$ cat config.mk
export PLATFORM = asap7
export DESIGN_NAME = buffer3_flat
export DESIGN_NICKNAME = d
export VERILOG_FILES = /design/src/rtl/buffer3_if.sv /design/src/rtl/buffer3.sv /design/src/flat_wrapper.sv
export SDC_FILE = /design/constraint.sdc
export NUM_CORES = 1
export LEC_CHECK = 0
export ABC_AREA = 1
export BUFFER_PORTS_ARGS = -buffer_cell BUFx2_ASAP7_75t_R
export CORE_MARGIN = 1.2
export CORE_UTILIZATION = 63
export CORNER = TC
export DETAILED_ROUTE_END_ITERATION = 12
export GPL_TIMING_DRIVEN = 0
export PLACE_DENSITY = 0.88
export SLEW_MARGIN = 5
export SYNTH_ARGS = -nofsm -noshare
export SYNTH_HDL_FRONTEND = slang
export SYNTH_SLANG_ARGS = --single-unit
export TNS_END_PERCENT = 20
$ cat constraint.sdc
# times in ps, capacitances in fF
create_clock -name clk -period 800 [get_ports clk]
set_clock_uncertainty 10 [all_clocks]
set_input_delay 160 -clock clk [delete_from_list [all_inputs] [get_ports clk]]
set_output_delay 160 -clock clk [all_outputs]
set_load 0.5 [all_outputs]
$ cat src/rtl/buffer3_if.sv
// EX/MEM handshake bundle: EX-side inputs with in_valid/in_ready,
// MEM-side outputs with out_valid/out_ready.
interface buffer3_if #(
    parameter int DW = 32,
    parameter int RW = 5
);
    logic          in_valid;
    logic          in_ready;
    logic [DW-1:0] alu_res;
    logic [DW-1:0] dr2;
    logic [DW-1:0] cuatro;
    logic [DW-1:0] sign;
    logic          zero;
    logic [RW-1:0] AW;
    logic          regwrite;
    logic          memtoreg;
    logic          er;
    logic          ew;
    logic          branch;

    logic          out_valid;
    logic          out_ready;
    logic [DW-1:0] alu_out;
    logic [DW-1:0] dr2_out;
    logic [DW-1:0] target_out;
    logic [RW-1:0] out_AW;
    logic          out_regwrite;
    logic          out_memtoreg;
    logic          er_out;
    logic          ew_out;
    logic          out_pcsrc;

    modport master (
        output in_valid, alu_res, dr2, cuatro, sign, zero, AW,
        output regwrite, memtoreg, er, ew, branch, out_ready,
        input  in_ready, out_valid, alu_out, dr2_out, target_out,
        input  out_AW, out_regwrite, out_memtoreg, er_out, ew_out,
        input  out_pcsrc
    );

    modport slave (
        input  in_valid, alu_res, dr2, cuatro, sign, zero, AW,
        input  regwrite, memtoreg, er, ew, branch, out_ready,
        output in_ready, out_valid, alu_out, dr2_out, target_out,
        output out_AW, out_regwrite, out_memtoreg, er_out, ew_out,
        output out_pcsrc
    );
endinterface

$ cat src/rtl/buffer3.sv
// EX/MEM pipeline register with 2-entry skid buffer and sync flush.
// Optional BUFFER3_PERF_EN adds a saturating 16-bit stall_cnt output.
module buffer3 #(
    parameter int DW = 32,
    parameter int RW = 5
) (
    input  logic        clk,
    input  logic        rst_n,
    input  logic        flush,
`ifdef BUFFER3_PERF_EN
    output logic [15:0] stall_cnt,
`endif
    buffer3_if.slave    bus
);
    typedef struct packed {
        logic [DW-1:0] alu;
        logic [DW-1:0] dr2;
        logic [DW-1:0] tgt;
        logic [RW-1:0] aw;
        logic          rw;
        logic          m2r;
        logic          er;
        logic          ew;
        logic          pcsrc;
    } ent_t;

    ent_t main_q;
    ent_t skid_q;
    ent_t in_ent;
    logic main_v;
    logic skid_v;
    logic accept;
    logic drain;

    always_comb begin
        in_ent       = '0;
        in_ent.alu   = bus.alu_res;
        in_ent.dr2   = bus.dr2;
        in_ent.tgt   = bus.cuatro + (bus.sign << 2);
        in_ent.aw    = bus.AW;
        in_ent.rw    = bus.regwrite;
        in_ent.m2r   = bus.memtoreg;
        in_ent.er    = bus.er;
        in_ent.ew    = bus.ew;
        in_ent.pcsrc = bus.branch & bus.zero;
    end

    // in_ready depends only on skid_v, so MEM stalls never reach EX combinationally
    assign accept = bus.in_valid & ~skid_v;
    assign drain  = main_v & bus.out_ready;

    always_ff @(posedge clk or negedge rst_n) begin
        if (!rst_n) begin
            main_v <= 1'b0;
            skid_v <= 1'b0;
            main_q <= '0;
            skid_q <= '0;
        end else if (flush) begin
            main_v <= 1'b0;
            skid_v <= 1'b0;
        end else if (!main_v) begin
            if (accept) begin
                main_q <= in_ent;
                main_v <= 1'b1;
            end
        end else if (drain) begin
            if (skid_v) begin
                main_q <= skid_q;
                skid_v <= 1'b0;
            end else if (accept) begin
                main_q <= in_ent;
            end else begin
                main_v <= 1'b0;
            end
        end else if (accept) begin
            skid_q <= in_ent;
            skid_v <= 1'b1;
        end
    end

    assign bus.in_ready     = ~skid_v;
    assign bus.out_valid    = main_v;
    assign bus.alu_out      = main_q.alu;
    assign bus.dr2_out      = main_q.dr2;
    assign bus.target_out   = main_q.tgt;
    assign bus.out_AW       = main_q.aw;
    assign bus.out_memtoreg = main_q.m2r;
    assign bus.out_regwrite = main_q.rw & main_v;
    assign bus.er_out       = main_q.er & main_v;
    assign bus.ew_out       = main_q.ew & main_v;
    assign bus.out_pcsrc    = main_q.pcsrc & main_v;

`ifdef BUFFER3_PERF_EN
    always_ff @(posedge clk or negedge rst_n) begin
        if (!rst_n) begin
            stall_cnt <= 16'd0;
        end else if (main_v && !bus.out_ready && stall_cnt != 16'hFFFF) begin
            stall_cnt <= stall_cnt + 16'd1;
        end
    end
`endif

endmodule

$ cat src/flat_wrapper.sv
// flat-port wrapper written by rule: the top's interface ports become plain ports
module buffer3_flat 
#(
    parameter int DW = 32,
    parameter int RW = 5
)
  (clk, rst_n, flush, bus_in_valid, bus_alu_res, bus_dr2, bus_cuatro, bus_sign, bus_zero, bus_AW, bus_regwrite, bus_memtoreg, bus_er, bus_ew, bus_branch, bus_out_ready, bus_in_ready, bus_out_valid, bus_alu_out, bus_dr2_out, bus_target_out, bus_out_AW, bus_out_regwrite, bus_out_memtoreg, bus_er_out, bus_ew_out, bus_out_pcsrc);
  buffer3_if #(.DW(DW), .RW(RW)) bus_i ();
  input  logic clk;
  input  logic rst_n;
  input  logic flush;
  input wire logic [$bits(bus_i.in_valid)-1:0] bus_in_valid;
  input wire logic [$bits(bus_i.alu_res)-1:0] bus_alu_res;
  input wire logic [$bits(bus_i.dr2)-1:0] bus_dr2;
  input wire logic [$bits(bus_i.cuatro)-1:0] bus_cuatro;
  input wire logic [$bits(bus_i.sign)-1:0] bus_sign;
  input wire logic [$bits(bus_i.zero)-1:0] bus_zero;
  input wire logic [$bits(bus_i.AW)-1:0] bus_AW;
  input wire logic [$bits(bus_i.regwrite)-1:0] bus_regwrite;
  input wire logic [$bits(bus_i.memtoreg)-1:0] bus_memtoreg;
  input wire logic [$bits(bus_i.er)-1:0] bus_er;
  input wire logic [$bits(bus_i.ew)-1:0] bus_ew;
  input wire logic [$bits(bus_i.branch)-1:0] bus_branch;
  input wire logic [$bits(bus_i.out_ready)-1:0] bus_out_ready;
  output wire logic [$bits(bus_i.in_ready)-1:0] bus_in_ready;
  output wire logic [$bits(bus_i.out_valid)-1:0] bus_out_valid;
  output wire logic [$bits(bus_i.alu_out)-1:0] bus_alu_out;
  output wire logic [$bits(bus_i.dr2_out)-1:0] bus_dr2_out;
  output wire logic [$bits(bus_i.target_out)-1:0] bus_target_out;
  output wire logic [$bits(bus_i.out_AW)-1:0] bus_out_AW;
  output wire logic [$bits(bus_i.out_regwrite)-1:0] bus_out_regwrite;
  output wire logic [$bits(bus_i.out_memtoreg)-1:0] bus_out_memtoreg;
  output wire logic [$bits(bus_i.er_out)-1:0] bus_er_out;
  output wire logic [$bits(bus_i.ew_out)-1:0] bus_ew_out;
  output wire logic [$bits(bus_i.out_pcsrc)-1:0] bus_out_pcsrc;
  assign bus_i.in_valid = bus_in_valid;
  assign bus_i.alu_res = bus_alu_res;
  assign bus_i.dr2 = bus_dr2;
  assign bus_i.cuatro = bus_cuatro;
  assign bus_i.sign = bus_sign;
  assign bus_i.zero = bus_zero;
  assign bus_i.AW = bus_AW;
  assign bus_i.regwrite = bus_regwrite;
  assign bus_i.memtoreg = bus_memtoreg;
  assign bus_i.er = bus_er;
  assign bus_i.ew = bus_ew;
  assign bus_i.branch = bus_branch;
  assign bus_i.out_ready = bus_out_ready;
  assign bus_in_ready = bus_i.in_ready;
  assign bus_out_valid = bus_i.out_valid;
  assign bus_alu_out = bus_i.alu_out;
  assign bus_dr2_out = bus_i.dr2_out;
  assign bus_target_out = bus_i.target_out;
  assign bus_out_AW = bus_i.out_AW;
  assign bus_out_regwrite = bus_i.out_regwrite;
  assign bus_out_memtoreg = bus_i.out_memtoreg;
  assign bus_er_out = bus_i.er_out;
  assign bus_ew_out = bus_i.ew_out;
  assign bus_out_pcsrc = bus_i.out_pcsrc;
  buffer3 #(.DW(DW), .RW(RW)) u_core (.clk(clk), .rst_n(rst_n), .flush(flush), .bus(bus_i));
endmodule
* Word level (Yosys, flattened, before mapping) *
Cells that the tools add are included.

operators by class
  add/sub/neg operators = 1
  muxes and demuxes = 13
  equal/unequal tests = 1
  reductions and logical operators = 5
  bitwise gates (word level) = 10

operators by type and width
  operator                                      count
  2-to-1 mux 106 bit                            4
  adder 32 bit                                  1
  2-to-1 mux 1 bit                              9
  bitwise AND 1 bit                             7
  AND reduction 2 bit                           2
  AND reduction 4 bit                           1
  inverter 1 bit                                3
  nonzero test 3 bit                            1
  inequality test 2 bit, second input constant  1
  nonzero test 2 bit                            1

word-level totals
  word-level logic and storage cells = 50
  output and inout bits = 108
  input bits = 144
  register bits = 214

* Depth between registers and ports, before layout *
Gate-level depths: netlist of run 1.

  word-level depth = 7
  mapped depth = 12
  gate-level depth less buffers = 12

* Least setup slack after synthesis of run 1 *
Ideal clock, no wire load.

  path type = input port to flip-flop
  start point = input bus_sign[0]
  end point = register u_core.main_q, in the netlist u_core.bus.target_out[18]
  stages on the path = 11
  setup slack = 371.3 ps
  arrival time = 394.8 ps
  data required time = 766.1 ps
  cell sequence = AND2x2 -> FAx1 -> INVx1 -> NAND2x1 -> AOI21x1 -> NAND2x2 -> NAND2x2 -> AO21x1 -> NAND2x1 -> AOI21x1 -> OAI21x1

between the ends
  longest elaborated chain between the ends = 5

ends and longest elaborated chain
  element                 line                          source
  start: declaration      flat_wrapper.sv:16            input wire logic [$bits(bus_i.sign)-1:0] bus_sign;
  adder 32 bit *          buffer3.sv:39                 in_ent.tgt = bus.cuatro + (bus.sign << 2);
  2-to-1 mux 106 bit *    buffer3.sv:62, buffer3.sv:70
  2-to-1 mux 106 bit      buffer3.sv:67                 if (skid_v) begin
  2-to-1 mux 106 bit      buffer3.sv:66                 end else if (drain) begin
  2-to-1 mux 106 bit *    buffer3.sv:61                 end else if (!main_v) begin
  end signal: assignment  buffer3.sv:63                 main_q <= in_ent;
  end signal: assignment  buffer3.sv:68                 main_q <= skid_q;
  end signal: assignment  buffer3.sv:71                 main_q <= in_ent;
  end: declaration        buffer3.sv:27                 ent_t main_q;

Mark *: on every way between the ends. The rest lies on a longest branch, timed or not. The select of a mux whose other input is x is not followed.
A chain may end at the register's enable or synchronous reset.

* Worst setup path after layout of run 1 *
  start point = register u_core.main_v (netlist: u_core.bus.out_valid)
  end point = output bus_out_regwrite

between the ends
  longest elaborated chain between the ends = 1

ends and longest elaborated chain
  element                   line                source
  start: declaration        buffer3.sv:30       logic main_v;
  start signal: assignment  buffer3.sv:54       main_v <= 1'b0;
  start signal: assignment  buffer3.sv:59       main_v <= 1'b0;
  start signal: assignment  buffer3.sv:64       main_v <= 1'b1;
  bitwise AND 1 bit         buffer3.sv:88       assign bus.out_regwrite = main_q.rw & main_v;
  end: declaration          flat_wrapper.sv:31  output wire logic [$bits(bus_i.out_regwrite)-1:0] bus_out_regwrite;

Every way passes these cells.

==> summary.md, run 1 <==
The flow ran to the end, and the final reports show no timing, DRC or antenna violations. The die outline area was 419 um2. The critical path goes through BUFx3, NOR2x1, BUFx2.

In the post-synthesis netlist, the biggest area contributors are DFFASRHQNx1_ASAP7_75t_R, AOI21x1_ASAP7_75t_R, NOR2x1_ASAP7_75t_R. Of all flip-flops after synthesis, the portion carrying an async set or reset was 100%. The number of failing hold endpoints at the final stage came out at 0. After routing the design area is 246 um2. The quantity of gates resized following cts was 0; the number of vias after detailed routing was 15800. Headroom to the max-slew limit came out at 54.1%. The logs give 0 for the number of hold buffers added after CTS and 2.52 GHz for the fmax. The post-synthesis share of cell area spent on full adders, half adders and majority gates is 0.0991%, and the number of maximum-capacitance constraint violations is 0. The clock insertion delay at the later pin of the skew report came out at 99 ps.

At the end of routability-driven placement, the weighted congestion stood at 0.580. The run gives 0 as the total setup buffers inserted after CTS. In the final layout, the share of cells above drive strength 1 is 30.1%. Hold timing on the final database bottoms out at a slack of 42.8 ps.

Leakage dissipation: 162 nW. Using the TritonRoute via totals, the vias-per-cell ratio works out to 7.26. The worst setup path is of the reg -> out kind.

The kind of end point of the critical path is a primary output. The first global-routing pass estimated 7.29 mm of wire. The xor and xnor area share after synthesis works out to 4.47%. TritonCTS built the clock tree. The clock period could shrink to 396 ps. The highest layer touched by signal routing is M6.

Input and output buffers added on the ports amount to 247. The average footprint of a synthesized cell is 0.134 um2, and the count of final setup violators is 0. The run gives 214 as the clock sink count. The peak fanout along the critical path came out at 7.

The clock root buffer master was BUFx4_ASAP7_75t_R. By area, the combinational part of the netlist is dominated by compound AO/OA/AOI/OAI gates. The simple-gate share of the synthesized area was 16.1%; the post-layout worst setup margin was 404 ps.

Data on the critical path is required at its endpoint by 630 ps. The H-tree level count came out at 1. Measured along the x axis, the die boundary spans 20.5 um. The run gives 0 as the remaining design rule violation count. The total of warnings raised by yosys is 1, and the sum of M4 wire segment lengths after detailed routing is 657 um. The total standard cell area after synthesis was 206 um2. The post-detailed-routing wire length was 4.68 mm; the ratio of final minimum period to clock period was 49.5%.

Global routing used 13.3% of the available tracks across all layers. The length of routed M3 wiring was 2.37 mm; the total power density per cell area was 4620 nW/um2. The critical path data arrival time is 226 ps.

For the starting utilization of the core area, the log shows 64.1%. The maximum number of pins on one net before global-route repair was 73; the antenna violation net count after detailed routing was 0. Once placement finished, the instance area stood at 239 um2.

The slew at the pin with the worst max-slew slack was 147 ps; the summed negative setup slack over all endpoints was 0 ps. The total inserted antenna cells is 0, and the compound-gate portion of the synthesized area is 27.7%. Power comes to 1.14 mW.

Setup repair after global routing left no endpoint under its margin. The min-delay analysis places its worst path in the category in -> async. Clock-pin slew was measured on the worst setup and hold paths at 17 ps. The tools report the via count of the first global-routing pass as 14400. The sum of net half-perimeters after detailed placement was 3.71 mm. The area growth from synthesis to layout is 19.6%. The largest single stage delay on the critical path is 56 ps.

The run gives 326 ps as the pre-CTS setup slack. The max-slew violation count is 0. The most common library cell in the layout ignoring fill and taps was BUFx2_ASAP7_75t_R. The number of iterations in the first detailed-routing pass came out at 4. Counting along the longest clock path gives a buffer depth of 3. The standard cell core area was 321 um2; the die boundary height was 20.5 um. Of the synthesized area, sequential elements account for 39.4%. After technology mapping, the gate count stands at 1539. After global routing the overflow that remains totals 0. Number of unique standard cell types used by synthesis: 35.

For the layout net count, the log shows 2175. The library cells used most frequently in the layout, excluding fill and tap cells, are BUFx2_ASAP7_75t_R, INVx1_ASAP7_75t_R, DFFASRHQNx1_ASAP7_75t_R, TIEHIx1_ASAP7_75t_R, NOR2x1_ASAP7_75t_R. TritonCTS created 26 clock buffers.

The slowest cell on the critical path is DFFASRHQNx1_ASAP7_75t_R. The number of I/O pins was 252. The routed length per instance was 2.14 um; the detailed router's first-iteration violation count was 427.

The synthesized design spends more area on one cell type than any other, namely DFFASRHQNx1_ASAP7_75t_R. In the final routing, the length of wire on M2 measures 1.43 mm. The floorplan row count was 66; the share of the synthesized area in the top cell type was 39.4%. The dominant register cell in the synthesized netlist is DFFASRHQNx1_ASAP7_75t_R. The startpoint type of the worst setup path is a flop.

Counting flops and latches in the post-synthesis netlist gives 214. The peak supply drop is 0.00144 V.
Yosys cell counts, drive strengths merged (2+ instances only):
library cell,instances
AND2,37
AND3,2
AO21,93
AO22,2
AO221,22
AO32,80
AOI21,117
AOI22,85
BUF,182
DFFASRHQN,214
INV,254
NAND2,126
NAND3,12
NOR2,165
OA21,3
OAI21,79
OAI22,3
OR2,2
XNOR2,25
XOR2,32
report_power, final:
part / total, mW / leakage (nW) / internal [mW] / switching, mW
Clock: 0.301 / 10.7 / 0.186 / 0.115
Sequential: 0.459 / 39.2 / 0.402 / 0.0576
Combinational: 0.377 / 112 / 0.189 / 0.188
Total: 1.14 / 162 / 0.777 / 0.361
layout make-up:
| cell class | count | area [um2] |
|---|---|---|
| Clock buffer | 47 | 7.80 |
| Sequential cell | 214 | 81.1 |
| Tie cell | 214 | 9.36 |
| Tap cell | 132 | 3.85 |
| Inverter | 254 | 11.3 |
| Fill cell | 1603 | 75.1 |
| Multi-Input combinational cell | 888 | 99.7 |
| Buffer | 182 | 13.8 |
| Timing Repair Buffer | 250 | 19.4 |
logic make-up after synthesis:
| logic type | after synthesis |
|---|---|
| adder cells (fa/ha/maj) | 1 |
| AO/OA/AOI/OAI | 485 |
| XOR/XNOR | 57 |
| other | 1 |
| buffers and inverters | 436 |
| AND/OR/NAND/NOR | 345 |
| flip-flops | 214 |
stage by stage:
step	utilization (%)	std cells
global placement	73.8	2131
detailed placement	74.2	2134
global route	76.6	2181
CTS	76.6	2181
floorplan	-	1752
finish	76.6	2181
registers in the layout, summed over array words and instances, names as in the netlist:
name                     flops
u_core.bus.out_AW            5
u_core.bus.target_out       32
u_core.skid_v                1
u_core.bus.out_memtoreg      1
u_core.main_q                4
u_core.skid_q              106
u_core.bus.dr2_out          32
u_core.bus.alu_out          32
u_core.bus.out_valid         1
worst max-delay path: cells and delay by family, from the launching register on:
family / cells / cell delay (ps)
and+or+nand+nor: 1 / 18
DFF: 1 / 56
buffers and inverters: 2 / 52
per-layer routing:
layer,GRT usage [%],vias to the layer above
M1,-,5750
M2,30.6,8546
M3,28.4,1332
M4,2.72,200
M5,3.21,4
M6,0,0
M7,0,-
worst paths after layout:
kind | start | to | slack [ps] | cells past startpoint
setup reg to reg | u_core.bus.out_valid$_DFF_PN0_ | u_core.bus.dr2_out[28]$_DFFE_PN0P_ | 452 | 8
hold / removal | rst_n | u_core.skid_q[49]$_DFFE_PN0P_ | 43 | 1
hold reg to reg | u_core.bus.alu_out[7]$_DFFE_PN0P_ | u_core.bus.alu_out[7]$_DFFE_PN0P_ | 48 | 1
setup / recovery | u_core.bus.out_valid$_DFF_PN0_ | bus_out_regwrite | 404 | 3
min in group clk | u_core.bus.alu_out[7]$_DFFE_PN0P_ | u_core.bus.alu_out[7]$_DFFE_PN0P_ | 48 | 1
max in group asynchronous | rst_n | u_core.bus.target_out[30]$_DFFE_PN0P_ | 591 | 3
Note: power is estimated with default switching activity, not from simulation.
==> inputs of run 2 (changes only) <==
- ABC_AREA: 1 -> 0
- CORE_UTILIZATION: 63 -> 52
- PLACE_DENSITY: 0.88 -> 0.79
- clock period: 800 -> 345 ps (I/O delays scaled with it)
==> run 2 against run 1 <==
  * Register-to-register slack got worse by 430 ps
  * Non-clock buffer count rose by 153
  * Critical path depth rose by 9
  * Hold slack got worse by 39 ps
  * Routed wire length fell by 8.1%
  * Cell count fell by 6.5%
  * Die area rose by 4.1%
  * Sequential power rose by 130%
  * Via count fell by 10%
  * Critical endpoint is now u_core.bus.target_out[30]$_DFFE_PN0P_
  * Largest cell class is now sequential cells
  * Highest routed layer is now M5
==> summary.md, run 2 <==
Kind of cell with the highest combined delay on the critical path: compound AO/OA/AOI/OAI gates. The worst hold path passes through 3 cells. Using the TritonRoute via totals, the vias-per-cell ratio works out to 6.96. For the peak supply drop, the log shows 0.00323 V. The part of the power in registers was 42.9%.

The logs give 0 for the total inserted antenna cells and 13300 for the via count of the first global-routing pass. Once routing completed, OpenROAD measured the worst setup slack at 15.9 ps. In this run the cell area of the synthesized design comes to 178 um2. The internal power was 1.73 mW. The number of setup buffers added after CTS is 0.

The worst setup path is captured at a flop. Dividing the synthesized area by the synthesized cell count gives 0.143 um2. The worst-case hold slack is 3.93 ps. TritonCTS built the clock tree. At the worst endpoint, the arrival time is 393 ps. The logs give 0 for the aggregate global routing overflow and 0.750 mW for the switching power summed over all nets.

The post-route standard cell area excluding fillers was 228 um2; the clock share of power was 24.4%. The peak fanout along the critical path came out at 4. Setup repair after global routing left no endpoint under its margin. Of the total power, combinational logic draws 32.7%. In the final layout, the share of cells above drive strength 1 is 43.2%. For the layout net count, the log shows 2037.

The most used flip-flop cell after synthesis is DFFASRHQNx1_ASAP7_75t_R. The worst setup path is launched from an input port. The flop and latch count out of synthesis is 214. The end of the worst register-to-register path is u_core.skid_q[58]$_DFFE_PN0P_. Entering global routing, the biggest net connects 64 pins.

The number of failing hold endpoints at the final stage is 0. The number of different library cells used by synthesis comes to 31. Walking the worst path, the cells encountered are BUFx2, AND2x4, FAx1, INVx1, MAJx2, MAJx2, AO21x2, AO21x1, AO21x1, AO221x1, XNOR2x1, AOI21x1. Wire length of the first global-routing pass: 6.68 mm.

The synthesized design spends more area on one cell type than any other, namely DFFASRHQNx1_ASAP7_75t_R. The global-route usage over all layers is 11.6%. Prior to clock tree synthesis, the placed netlist has a worst setup slack of -87.3 ps. The slack of the worst reg-to-reg path was 18 ps. The tools report the destination of the worst hold path as u_core.skid_q[75]$_DFFE_PN0P_. For this design, the sink count on the clock tree is 214.

On the critical path, the stage with the largest delay is an instance of AO221x1_ASAP7_75t_R. The flip-flop count of the largest register after layout is 106, and the number of maximum-capacitance constraint violations is 0. The count of port buffers added during placement works out to 247.

For the global placer's final weighted congestion, the log shows 0.574. Clock-pin slew was measured on the worst setup and hold paths at 15 ps. In this run the clock root is driven by a BUFx4_ASAP7_75t_R. The flip-flop and latch area is 81.1 um2. The switching part of the total works out to 30.2%. The clock reaches the later pin of the worst-skew pair after 98 ps. The critical path contains buffers and inverters numbering 2 combined. The worst hold path begins at bus_alu_res[1].

For the placement-stage cell area, the log shows 211 um2. The launch point of the worst reg-to-reg path is u_core.skid_v$_DFFE_PN0P_. The worst path needs 329 ps of the cycle, external delays included. Row generation in the floorplan step produced 67 rows. The run finished with clean final reports. In this design, the stage delay of the slowest critical-path cell is 37 ps. In the synthesized netlist, the number of instances is 1247.

The commonest cells after synthesis are DFFASRHQNx1_ASAP7_75t_R, INVx1_ASAP7_75t_R, BUFx2_ASAP7_75t_R. The detailed router's first-iteration violation count is 317, and the power consumption is 2.48 mW. The total area inside the core boundary comes to 333 um2. Measured along the x axis, the die boundary spans 20.9 um. At the pin with the least slew margin, the transition time is 149 ps. The detailed router placed 14200 vias in this run. The die boundary height came out at 20.9 um. The most common library cell in the layout ignoring fill and taps was BUFx2_ASAP7_75t_R. For the max-slew violation count, the log shows 0. The depth of the worst register-to-register path is 7.

DFFASRHQNx1_ASAP7_75t_R is the most common cell in the netlist. Compared with the post-synthesis result, the final layout area differs by 28.4%. Pin placement for this block handled 252 I/O pins.

The ratio of final minimum period to clock period works out to 95.4%. After synthesis, flip-flops and latches occupy 45.6% of the total area. Measured against its own limit, the worst slew margin works out to 53.5%.

After detailed routing, the average wire length per cell comes to 2.11 um. The run gives 154 nW as the leakage dissipation. The run gives 0 ps as the summed negative setup slack over all endpoints. The fmax came out at 3.04 GHz.

The logs give 1664 for the number of filler instances in the final layout and 0 for the remaining design rule violation count. Clock tree buffer depth: 3. The path type of the worst setup path is in -> reg. For the antenna violation net count after detailed routing, the log shows 0. The library cells used most frequently in the layout, excluding fill and tap cells, are BUFx2_ASAP7_75t_R, DFFASRHQNx1_ASAP7_75t_R, TIEHIx1_ASAP7_75t_R. The synthesized design devotes to its leading area cell type 45.6% of total area. The post-detailed-routing wire length is 4.30 mm.

At the worst endpoint, the required time is 409 ps. Setup violations remaining at the end of the flow were counted as 0. The type of the most critical hold path is in -> reg. In this run, CTS created clock tree buffers numbering 26. For the number of iterations in the first detailed-routing pass, the log shows 4.

The multi-input combinational cells in the finished layout cover a total of 75.4 um2. Ranked by total cell area, the synthesized netlist is headed by DFFASRHQNx1_ASAP7_75t_R, AOI22x1_ASAP7_75t_R, BUFx2_ASAP7_75t_R. The die outline area was 437 um2; the sum of net half-perimeters after detailed placement was 3.06 mm.

The total of warnings raised by yosys was 1. The tools report the starting utilization of the core area as 53.4%. The share of synthesized registers carrying an async set or reset came out at 100%. The H-tree level count came out at 1.

u_core.skid_q holds more flip-flops than any other register. The total power density per cell area was 10900 nW/um2.
run 2: power by group through the flow:
stage               clock network [mW]  registers (mW)  logic, mW
global placement                     0            1.08      0.760
finish                           0.605            1.06      0.812
floorplan                            0            1.06      0.573
CTS                              0.607            1.06      0.804
detailed placement                   0            1.08      0.775
global route                     0.632            1.07      0.856
run 2: what timing repair did:
| item | in CTS | in global routing |
|---|---|---|
| hold endpoints to repair | 124 | 25 |
| setup endpoints to repair | 1 | 1 |
| resized for setup | 3 | 3 |
| hold buffers | 129 | 25 |
run 2: worst max-delay path by stage:
stage                     depth (start not counted)                                     to                            from
after detailed placement                         12          u_core.skid_q[40]$_DFFE_PN0P_                     bus_sign[0]
after CTS                                         4                          bus_out_valid  u_core.bus.out_valid$_DFF_PN0_
after global placement                            1          u_core.skid_q[35]$_DFFE_PN0P_                           rst_n
after floorplan                                  11          u_core.skid_q[40]$_DFFE_PN0P_                     bus_sign[0]
after global routing                              7          u_core.skid_q[10]$_DFFE_PN0P_       u_core.skid_v$_DFFE_PN0P_
final                                            12  u_core.bus.target_out[30]$_DFFE_PN0P_                     bus_sign[0]
run 2: area by class of cell:
cell class,instances,area share [%]
Sequential cell,214,35.5
Multi-Input combinational cell,665,33.0
Clock inverter,4,0.153
Inverter,186,3.57
Clock buffer,38,2.69
Buffer,181,5.85
Tie cell,214,4.10
Tap cell,134,1.71
Timing Repair Buffer,404,13.4
run 2: metal layers:
metal / global-route usage, % / share of wire (%) / wire [um] / vias to the layer above
M4: 2.56 / 13 / 538 / 162
M1: - / - / - / 5221
M3: 24.6 / 51 / 2170 / 1170
M5: 2.86 / 3.8 / 163 / 0
M2: 26.4 / 33 / 1420 / 7641
M7: 0 / 0 / 0 / -
M6: 0 / 0 / 0 / 0
run 2: cell families after synthesis:
family	share of synthesized area [%]
AOI/OAI and AO/OA	24.6
xor gates and xnor gates	5.16
adders and majority gates	2.84
buffers and inverters	12.0
DFF	45.6
other	0.0246
and+or+nand+nor	9.72
run 2: per-stage QoR:
| stage | std cells | utilization, % |
|---|---|---|
| after global placement | 1841 | 62.8 |
| after CTS | 2015 | 68.0 |
| after global routing | 2040 | 68.6 |
| after floorplan | 1460 | - |
| final | 2040 | 68.6 |
| after detailed placement | 1844 | 63.2 |
run 2: worst min-delay path, stage by stage:
cell and delay, ps:
BUFx2_ASAP7_75t_R 16, BUFx2_ASAP7_75t_R 19, AO21x1_ASAP7_75t_R 21
==> inputs of run 3 (changes only) <==
- RECOVER_POWER: default -> 100
==> run 3 against run 2 <==
  * Routed wire length shrank 0.12%
  * Sequential share of layout area grew 0.19 points
  * Count of clock-buffer cells in the layout stayed put
  * Core utilization decreased by 0.37 points
  * Total power decreased by 0.18%
  * Worst setup slack worse by 0.95 ps
  * Register-to-register slack hardly changed
  * Sequential power barely moved
  * Global-route usage did not move
  * Sequential cell count did not move
==> summary.md, run 3 (same netlist as run 2, synthesis figures left out) <==
The critical path is of the in -> reg type. STA puts the critical path data required time at 409 ps. The fmax is 3.03 GHz. Sum of net half-perimeters after detailed placement: 3.06 mm. The sum of M4 wire segment lengths after detailed routing is 552 um, and the floorplan row count is 67. The run gives 0 as the number of maximum-capacitance constraint violations. The clock passes through at most 3 buffers. The smallest clock period supported by the final layout is computed as 330 ps. Setup violations remaining at the end of the flow were counted as 0.

In this run the remaining antenna-violating nets after routing total 0. The first global-routing pass estimated 6.68 mm of wire. The tree is rooted in a BUFx4_ASAP7_75t_R. Total setup buffers inserted after CTS: 0. The logs give 252 for the number of I/O pins and 0 for the number of failing hold endpoints at the final stage. TritonCTS built the clock tree. After detailed routing, the average wire length per cell comes to 2.10 um.

Count of port buffers added during placement: 247. The filler cells instantiated in the layout total 1674. Of the cells placed in the final design, the portion with a size suffix greater than 1 is 43.2%. After global routing the overflow that remains totals 0. Register bank with the most flops: u_core.skid_q. Power spread over the standard cell area amounts to 10900 nW/um2.

In this run the horizontal extent of the chip is 20.9 um. The area growth from synthesis to layout is 27.7%. The via count of the first global-routing pass is 13300, and the ratio of final minimum period to clock period is 95.7%. Detailed routing placed a total of 2.17 mm of wire on M3. The flip-flop and latch area is 81.1 um2. The slowest stage of the critical path is the AO221x1_ASAP7_75t_R cell.

The logs give 1 for the H-tree level count and 0.00323 V for the peak supply drop. Most common library cell in the layout ignoring fill and taps: BUFx2_ASAP7_75t_R. The critical path data arrival time is 394 ps, and the global placer's final weighted congestion is 0.574. Hold is met by 3.85 ps.

The register with the most flip-flops in the layout has 106 of them. The flow ran to the end, and the final reports show no timing, DRC or antenna violations. For this configuration, the core starts out at a cell density of 53.4%.

The peak fanout along the critical path is 4. Setup repair after global routing left no endpoint under its margin. Leaving out fill and tap cells, the most frequent cells in the layout are BUFx2_ASAP7_75t_R, DFFASRHQNx1_ASAP7_75t_R, TIEHIx1_ASAP7_75t_R. The die is 20.9 um tall. Clock latency on the worst-skew pair, taken at its later pin, is 97 ps. The detailed router's first-iteration violation count is 299, and the post-detailed-routing wire length is 4.29 mm. The peak per-stage delay on the critical path was 37 ps; the headroom to the max-slew limit was 5.04%. The max-slew violation count was 0. The number of antenna diodes in the final layout is 0. The detailed router put a total of 1.41 mm of wire on M2.

For the pin with the worst max-slew slack, the measured transition is 304 ps. Timing analysis after detailed placement gives a worst setup slack of -87.3 ps. CTS saw 214 sinks. The critical path goes through BUFx2, AND2x2, FAx1, INVx1, MAJx2, MAJx2, AO21x2, AO21x1, AO21x1, AO221x1, XNOR2x1, AOI21x1.

The first detailed-routing pass ran for 4 iterations. The worst setup path is launched from an input port. For this run, design rule violations remaining after detail routing come to 0.

After clock tree synthesis, the clock-pin slew on the worst setup and hold paths is 15 ps. The number of vias after detailed routing came out at 14200. In this run the static leakage power is 152 nW. The die covers 437 um2.

Summed negative setup slack over all endpoints: 0 ps. In the post-route analysis, the smallest setup slack over all paths is 15.0 ps. The standard cell core area is 333 um2, and the global-route usage over all layers is 11.6%. The number of vias per cell works out to 6.95. Number of clock buffers inserted by TritonCTS: 26. The tools report the kind of end point of the critical path as a flop. The run gives 2037 as the layout net count.

Summing all multi-input logic gate instances after layout gives 75.3 um2. The tightest min-delay check is of the in -> reg type. The run gives 64 as the maximum number of pins on one net before global-route repair.
run 3: cell types whose count changed in the layout (fill, tap and decap cells not counted):
cell | previous run | this run
AO21x2_ASAP7_75t_R | 2 | 1
AND2x2_ASAP7_75t_R | 82 | 83
AND2x4_ASAP7_75t_R | 1 | 0
BUFx24_ASAP7_75t_R | 3 | 0
AO21x1_ASAP7_75t_R | 101 | 102
BUFx6f_ASAP7_75t_R | 3 | 2
BUFx2_ASAP7_75t_R | 581 | 585
run 3: worst max-delay path, delay by kind of cell:
kind                     cells  cell delay [ps]
AND/OR/NAND/NOR              1               24
adder cells (fa/ha/maj)      3               88
AO/OA/AOI/OAI                5              148
buffers and inverters        2               34
XOR/XNOR                     1               27
run 3: final cells by class:
type,count,share of cell area [%]
Clock buffer,38,2.71
Buffer,181,5.88
Timing Repair Buffer,404,13.0
Inverter,186,3.59
Clock inverter,4,0.154
Multi-Input combinational cell,665,33.2
Tap cell,134,1.72
Sequential cell,214,35.7
Tie cell,214,4.12
run 3: final timing paths:
check | cells past startpoint | slack, ps | startpoint | endpoint
max | 12 | 15 | bus_sign[0] | u_core.skid_q[40]$_DFFE_PN0P_
min | 3 | 4 | bus_alu_res[1] | u_core.skid_q[75]$_DFFE_PN0P_
max reg2reg | 7 | 16 | u_core.bus.out_valid$_DFF_PN0_ | u_core.bus.dr2_out[18]$_DFFE_PN0P_
min reg2reg | 1 | 47 | u_core.bus.alu_out[20]$_DFFE_PN0P_ | u_core.bus.alu_out[20]$_DFFE_PN0P_
max in group asynchronous | 5 | 34 | rst_n | u_core.skid_q[40]$_DFFE_PN0P_
min in group asynchronous | 4 | 27 | rst_n | u_core.bus.dr2_out[14]$_DFFE_PN0P_
run 3: where the power goes:
| part | switching, mW | total [mW] | internal, mW |
|---|---|---|---|
| clock network | 0.262 | 0.605 | 0.343 |
| logic | 0.358 | 0.807 | 0.449 |
| registers | 0.128 | 1.07 | 0.937 |
| total | 0.749 | 2.48 | 1.73 |
run 3: what timing repair did:
action                                 CTS  global route
endpoints found under the hold margin  124            25
hold buffers                           129            25
setup endpoints to repair                1             1
gates resized for setup                  3             3
pin swaps                                0             0
run 3: through the flow:
step                      power [mW]  instances  util [%]  instance area, um2
after CTS                       2.47       2015      68.0                 227
after global routing            2.56       2040      68.2                 227
after floorplan                 1.63       1460         -                 187
after detailed placement        1.85       1844      63.2                 211
final                           2.48       2040      68.2                 227
after global placement          1.84       1841      62.8                 209
run 3: per-layer routing:
| metal | up-vias | global-route usage [%] | share of wire (%) |
|---|---|---|---|
| M1 | 5221 | - | - |
| M2 | 7606 | 26.4 | 33 |
| M3 | 1193 | 24.6 | 51 |
| M4 | 161 | 2.56 | 13 |
| M5 | 0 | 2.86 | 3.8 |
| M6 | 0 | 0 | 0 |
| M7 | - | 0 | 0 |
